## src/rtl/onehot_pulse_decoder_if.sv

```systemverilog
// Handshake and drive bundle for onehot_pulse_decoder.
// master = code source, slave = decoder.
interface onehot_pulse_decoder_if;
    logic       en;
    logic       code_valid;
    logic [2:0] code;
    logic       code_ready;
    logic [7:0] y;
    logic       busy;
    logic       done;

    modport master (
        output en, code_valid, code,
        input  code_ready, y, busy, done
    );

    modport slave (
        input  en, code_valid, code,
        output code_ready, y, busy, done
    );
endinterface

```

## src/rtl/onehot_pulse_decoder.sv

```systemverilog
// Sequential 3-to-8 decoder: drives y[code] for HOLD_CYCLES, then idles GAP_CYCLES.
// Build option: define DEC_TRISTATE_IDLE_EN to float y (8'bz) instead of 8'h00 when idle.
module onehot_pulse_decoder #(
    parameter int unsigned HOLD_CYCLES = 4,
    parameter int unsigned GAP_CYCLES  = 1
) (
    input logic                    clk,
    input logic                    rst,
    onehot_pulse_decoder_if.slave  bus
);

    typedef enum logic [1:0] {StIdle, StHold, StGap} state_e;

    localparam logic [7:0] HoldLoad = 8'(HOLD_CYCLES - 1);
    localparam logic [7:0] GapLoad  = (GAP_CYCLES == 0) ? 8'd0 : 8'(GAP_CYCLES - 1);

    state_e     state_q, state_d;
    logic [7:0] cnt_q, cnt_d;
    logic [7:0] y_q, y_d;
    logic       busy_q, busy_d;
    logic       done_q, done_d;

    always_ff @(posedge clk or posedge rst) begin
        if (rst) begin
            state_q <= StIdle;
            cnt_q   <= 8'd0;
            y_q     <= 8'd0;
            busy_q  <= 1'b0;
            done_q  <= 1'b0;
        end else begin
            state_q <= state_d;
            cnt_q   <= cnt_d;
            y_q     <= y_d;
            busy_q  <= busy_d;
            done_q  <= done_d;
        end
    end

    always_comb begin
        state_d = state_q;
        cnt_d   = cnt_q;
        y_d     = y_q;
        done_d  = 1'b0;
        if (!bus.en) begin
            // Abort: drop everything without signalling completion.
            state_d = StIdle;
            cnt_d   = 8'd0;
            y_d     = 8'd0;
        end else begin
            unique case (state_q)
                StIdle: begin
                    if (bus.code_valid) begin
                        state_d = StHold;
                        cnt_d   = HoldLoad;
                        y_d     = 8'd1 << bus.code;
                    end
                end
                StHold: begin
                    if (cnt_q != 8'd0) begin
                        cnt_d = cnt_q - 8'd1;
                    end else begin
                        done_d = 1'b1;
                        y_d    = 8'd0;
                        if (GAP_CYCLES > 0) begin
                            state_d = StGap;
                            cnt_d   = GapLoad;
                        end else begin
                            state_d = StIdle;
                            cnt_d   = 8'd0;
                        end
                    end
                end
                StGap: begin
                    if (cnt_q != 8'd0) begin
                        cnt_d = cnt_q - 8'd1;
                    end else begin
                        state_d = StIdle;
                    end
                end
                default: begin
                    state_d = StIdle;
                    cnt_d   = 8'd0;
                    y_d     = 8'd0;
                end
            endcase
        end
        busy_d = (state_d != StIdle);
    end

    assign bus.code_ready = (state_q == StIdle) && bus.en;
    assign bus.busy       = busy_q;
    assign bus.done       = done_q;

    // y_q is non-zero only while a hold is in progress.
`ifdef DEC_TRISTATE_IDLE_EN
    assign bus.y = (y_q != 8'd0) ? y_q : 8'bzzzzzzzz;
`else
    assign bus.y = y_q;
`endif

endmodule

```

## src/flat_wrapper.sv

```systemverilog
// flat-port wrapper written by rule: the top's interface ports become plain ports
module onehot_pulse_decoder_flat 
#(
    parameter int unsigned HOLD_CYCLES = 4,
    parameter int unsigned GAP_CYCLES  = 1
)
  (clk, rst, bus_en, bus_code_valid, bus_code, bus_code_ready, bus_y, bus_busy, bus_done);
  onehot_pulse_decoder_if bus_i ();
  input logic clk;
  input logic rst;
  input wire logic [$bits(bus_i.en)-1:0] bus_en;
  input wire logic [$bits(bus_i.code_valid)-1:0] bus_code_valid;
  input wire logic [$bits(bus_i.code)-1:0] bus_code;
  output wire logic [$bits(bus_i.code_ready)-1:0] bus_code_ready;
  output wire logic [$bits(bus_i.y)-1:0] bus_y;
  output wire logic [$bits(bus_i.busy)-1:0] bus_busy;
  output wire logic [$bits(bus_i.done)-1:0] bus_done;
  assign bus_i.en = bus_en;
  assign bus_i.code_valid = bus_code_valid;
  assign bus_i.code = bus_code;
  assign bus_code_ready = bus_i.code_ready;
  assign bus_y = bus_i.y;
  assign bus_busy = bus_i.busy;
  assign bus_done = bus_i.done;
  onehot_pulse_decoder #(.HOLD_CYCLES(HOLD_CYCLES), .GAP_CYCLES(GAP_CYCLES)) u_core (.clk(clk), .rst(rst), .bus(bus_i));
endmodule
```

## config.mk

```make
export PLATFORM = asap7
export DESIGN_NAME = onehot_pulse_decoder_flat
export DESIGN_NICKNAME = d
export VERILOG_FILES = /design/src/rtl/onehot_pulse_decoder_if.sv /design/src/rtl/onehot_pulse_decoder.sv /design/src/flat_wrapper.sv
export SDC_FILE = /design/constraint.sdc
export NUM_CORES = 1
export LEC_CHECK = 0
export BUFFER_PORTS_ARGS = -buffer_cell BUFx2_ASAP7_75t_R
export CAP_MARGIN = 10
export CORE_MARGIN = 1
export CORE_UTILIZATION = 35
export CORNER = BC
export CTS_CLUSTER_DIAMETER = 5
export CTS_CLUSTER_SIZE = 40
export DETAILED_ROUTE_END_ITERATION = 7
export GPL_TIMING_DRIVEN = 1
export PLACE_DENSITY = 0.61
export SYNTH_ARGS = -nofsm -noshare
export SYNTH_HDL_FRONTEND = slang
export SYNTH_SLANG_ARGS = --single-unit
export TNS_END_PERCENT = 100
```

## constraint.sdc

```tcl
# times in ps, capacitances in fF
create_clock -name clk -period 240 [get_ports clk]
set_input_delay 12 -clock clk [delete_from_list [all_inputs] [get_ports clk]]
set_output_delay 12 -clock clk [all_outputs]
set_load 10 [all_outputs]
```

==> results of run 1 <==
==> final cells by class <==
type	instances	area, um^2
Clock buffer	3	0.2187
Tap cell	52	1.516
Tie cell	20	0.8748
Timing Repair Buffer	20	1.487
Sequential cell	20	7.582
Inverter	26	1.152
Clock inverter	1	0.07290
Multi-Input combinational cell	77	8.646
Fill cell	262	28.49
==> routing by layer <==
| layer | global-route usage (%) | vias to the layer above |
|---|---|---|
| M1 | - | 505 |
| M2 | 11.29 | 738 |
| M3 | 10.30 | 63 |
| M4 | 1.772 | 7 |
| M5 | 0.7007 | 0 |
| M6 | 0 | 0 |
| M7 | 0 | - |
==> worst max-delay path, cell delays in order, from the launching register on <==
cell         delay, ps
DFFASRHQNx1         75
NAND3x2             23
INVx2               17
AND2x2              33
AO21x1              28
AO221x1             25
==> final timing paths <==
check                               endpoint  slack (ps)  depth (start not counted)
max                          u_core.cnt_q[1]          22                          5
max in group asynchronous    u_core.cnt_q[6]         215                          2
min reg2reg                  u_core.bus.y[7]          39                          1
min in group clk           u_core.state_q[0]           3                          3
min                          u_core.bus.y[1]           2                          2
max reg2reg                  u_core.cnt_q[1]          22                          5
==> placed cells by master, fill, tap and decap left out <==
master       instances
AND2x2               4
AND3x1               5
AND4x1               3
AND4x2               2
AND5x1               1
AO211x2              2
AO21x1               4
AO221x1              5
AO32x1               1
AOI211x1             1
AOI21x1              1
BUFx2               21
BUFx3                2
DFFASRHQNx1         20
INVx1               25
INVx2                1
INVx3                1
NAND2x1             10
NAND3x2              1
NOR2x1               4
NOR3x2               1
OA211x2              1
OA21x2               2
OA22x2               1
OAI21x1              8
OAI22x1              1
OR2x4                1
OR3x1                4
OR4x1               14
TIEHIx1             20
==> cell families after synthesis <==
family	count (synthesis)	synth area share (%)
AND/OR/NAND/NOR	50	28.72
AO/OA/AOI/OAI	27	19.53
flip-flops	20	42.31
other	1	0.2441
buffers and inverters	30	9.194
==> registers in the layout, summed over array words and instances (netlist names) <==
name             count
u_core.cnt_q         8
u_core.bus.busy      1
u_core.state_q       2
u_core.bus.y         8
u_core.bus.done      1
==> report_power, final <==
part,internal (uW),switching (uW)
combinational,127,218
clock,19.4,42.1
sequential,135,42.4
==> metrics by stage <==
step	setup slack, ps	cells	hold slack, ps
6_report	21.84	219	2.039
5_1_grt	17.25	219	2.168
4_1_cts	24.48	219	2.610
3_5_place_dp	30.37	214	32.82
3_3_place_gp	31.84	214	32.46
2_1_floorplan	38.33	147	14.92
==> reports/metrics.cfg, run 1 <==
[floorplan]
initial_core_util_pct = 35.81
die_h_um = 9.155
die_w_um = 9.155
core-area_um2 = 50.04
fp-row-count = 26
io_pins = 18
dieArea_um2 = 83.81

[drt]
wl_per_cell_um = 1.543
routed_wirelength_um = 338
wl_m2_um = 136
m3RoutedLength_um = 173
wl_m4_um = 23
postRouteAntennaNets = 0
via_count = 1313
drt_iter0_drc = 37
dr.max_layer_used = M5
post_drt_via_cell_ratio = 5.995
drc = 0
first_pass_iters = 2

[setup_path]
end_kind = flip-flop
cp-startpoint = u_core.state_q[0]
crit_path_max_fanout = 12
timing.rr.start = u_core.state_q[0]
crit_type = flip-flop to flip-flop
worst_ep_required_time_ps = 262
arrival_ps = 240
worst_setup_path_start_kind = flip-flop

[synthesis]
synth_seq_area_share_pct = 42.31
synth-seq-cells = 20
yosysWarningCount = 1
avgSynthCellArea_um2 = 0.1400
synth_area_um2 = 17.92
async_flop_share_pct = 100.0
synthTopCellsByCount = INVx1 (25), DFFASRHQNx1 (20), OR4x1 (14)
synthCells = 128
synth.distinct_cells = 30
synth_most_common_cell = INVx1
synth.area.top_cells = DFFASRHQNx1 (42%), OR4x1 (8.0%), INVx1 (6.1%)
yosysTopAreaCell = DFFASRHQNx1
yosys_most_used_dff = DFFASRHQNx1
synth_top_cell_area_share_pct = 42.31

[status]
outcome = completed

[sta]
final.min_clock_period_ps = 218.2
rsz0062_at_grt = false
period_share_pct = 90.90
hold_viol_final = 0
worstMarginPinSlew_ps = 126.6
setup_viol = 0
timing.fmax_ghz = 4.584
tns_ps = 0
finClkSkew_ps = 3.136
max_slew_margin_pct = 60.43
final_max_slew_viol_count = 0

[grt]
overflow = 0
grt_pass1_wl_um = 558
groute.usage.overall_pct = 4.991
grt_max_degree = 21
grt_pass1_vias = 1208

[cts]
clk_latency_ps = 35
cts-htree-levels = 1
clkTransAtPathRegs_ps = 28
cts_buffers = 3
cts_tree = done
cts.root.buffer_cell = BUFx2
ctsLongestPathBuffers = 2
holdBufCountCts = 1
cts_sinks = 20
cts_setup_buffers = 0
cts_resized = 0

[pwr]
power_density_nw_per_um2 = 27090
finalPower_uw = 583.9
vdd_ir_drop_max_uv = 4734
leakage_uw = 0.009563

[final_layout]
fin_util_pct = 43.07
fin_area_um2 = 21.55
drive_above_1_share_pct = 23.95
area_growth_pct = 20.26
nets = 175
n_antenna_cell = 0

[placement]
hpwl_um = 253.2
place_congestion = 0.5284
place_area_um2 = 21.18
portBuffers = 17

[min_path]
min_path_type = primary input to async pin

[run]
maxCapViolations = 0

Note: power is estimated with default switching activity, not from simulation.
==> inputs of run 2 (changes only) <==
==> constraint.sdc (replaced) <==
# times in ps, capacitances in fF
create_clock -name clk -period 240 [get_ports clk]
set_input_delay 24 -clock clk [delete_from_list [all_inputs] [get_ports clk]]
set_output_delay 24 -clock clk [all_outputs]
set_load 10 [all_outputs]
==> reports/metrics.cfg, run 2 (same netlist as run 1, synthesis figures left out) <==
[status]
outcome = completed

[cts]
cts_tree = done
cts_sinks = 20
cts.root.buffer_cell = BUFx2
cts_setup_buffers = 0
clk_latency_ps = 35
clkTransAtPathRegs_ps = 28
cts_resized = 0
cts-htree-levels = 1
cts_buffers = 3
holdBufCountCts = 0
ctsLongestPathBuffers = 2

[floorplan]
dieArea_um2 = 83.81
io_pins = 18
die_w_um = 9.155
fp-row-count = 26
core-area_um2 = 50.04
initial_core_util_pct = 35.81
die_h_um = 9.155

[min_path]
hold_depth = 2
min_path_type = primary input to flip-flop

[placement]
pre_cts_slack_ps = 30.37
hpwl_um = 253.2
portBuffers = 17
place_congestion = 0.5284
place_area_um2 = 21.18

[pwr]
internal-power_uw = 280.8
power_density_nw_per_um2 = 27170
leakage_uw = 0.009519
pwr-share-clk_pct = 10.5
swShare_pct = 51.87
vdd_ir_drop_max_uv = 4721
power.switching_uw = 302.7
combPwrFrac_pct = 59.1
pwr-share-seq_pct = 30.4

[sta]
worstMarginPinSlew_ps = 126.1
period_share_pct = 90.53
final_max_slew_viol_count = 0
finClkSkew_ps = 2.973
finalWorstSetupSlack_ps = 22.72
final.min_clock_period_ps = 217.3
hold_viol_final = 0
setup_viol = 0
timing.fmax_ghz = 4.602
tns_ps = 0
rsz0062_at_grt = false
max_slew_margin_pct = 60.59

[drt]
first_pass_iters = 3
wl_per_cell_um = 1.523
postRouteAntennaNets = 0
post_drt_via_cell_ratio = 6.028
drc = 0
drt_iter0_drc = 35
via_count = 1314
routed_wirelength_um = 332

[setup_path]
worst_setup_path_start_kind = flip-flop
reg2reg_depth = 5
end_kind = flip-flop
arrival_ps = 240
worst_ep_required_time_ps = 262
crit_type = flip-flop to flip-flop
crit_path_max_fanout = 12

[grt]
grt_pass1_vias = 1210
overflow = 0
grt_pass1_wl_um = 556
groute.usage.overall_pct = 4.982
grt_max_degree = 21

[final_layout]
area_growth_pct = 19.85
fin_area_um2 = 21.48
layout.cells.most_common = INVx1
final_cell_mix = INVx1 (25), BUFx2 (20), DFFASRHQNx1 (20), TIEHIx1 (20), OR4x1 (14)
nets = 174
n_antenna_cell = 0
drive_above_1_share_pct = 23.49

[run]
maxCapViolations = 0

run 2: critical path, stage by stage, from the launching register on:
cell	delay (ps)
DFFASRHQNx1	74
NAND3x2	23
INVx2	16
AND2x2	34
AO21x1	28
AO221x1	25
run 2: final timing paths:
kind,end,from,slack (ps)
min in group asynchronous,u_core.bus.y[1],rst,14
min reg2reg,u_core.bus.y[7],u_core.bus.y[7],39
max reg2reg,u_core.cnt_q[1],u_core.state_q[0],23
max,u_core.cnt_q[1],u_core.state_q[0],23
min,u_core.state_q[0],bus_code_valid,3
max in group asynchronous,u_core.cnt_q[6],rst,204
run 2: per-layer routing:
metal  vias up  GRT usage, %  routed length (um)
M1         504             -                   -
M2         738         11.25                 135
M3          65         10.26                 170
M4           7         1.820                  21
M5           0        0.7007                   5
M6           0             0                   0
M7           -             0                   0
run 2: through the flow:
stage	hold slack (ps)	util, %	instances	total power [uW]
after CTS	2.814	42.92	218	583.6
after detailed placement	38.19	42.34	214	523.3
final	3.126	42.92	218	583.5
after floorplan	26.92	-	147	482.8
after global placement	38.25	42.34	214	519.4
after global routing	1.926	42.92	218	603.3
run 2: final cells by class:
cell class / instances / area, um^2
Timing Repair Buffer: 19 / 1.414
Tap cell: 52 / 1.516
Sequential cell: 20 / 7.582
Multi-Input combinational cell: 77 / 8.646
Clock inverter: 1 / 0.07290
Tie cell: 20 / 0.8748
Fill cell: 263 / 28.56
Inverter: 26 / 1.152
Clock buffer: 3 / 0.2187
run 2: power groups by stage:
stage,combinational (uW),clock (uW),sequential (uW)
CTS,344,62.8,177
detailed placement,343,0,180
global route,358,66.2,179
global placement,339,0,180
floorplan,313,0,170
finish,345,61.4,177
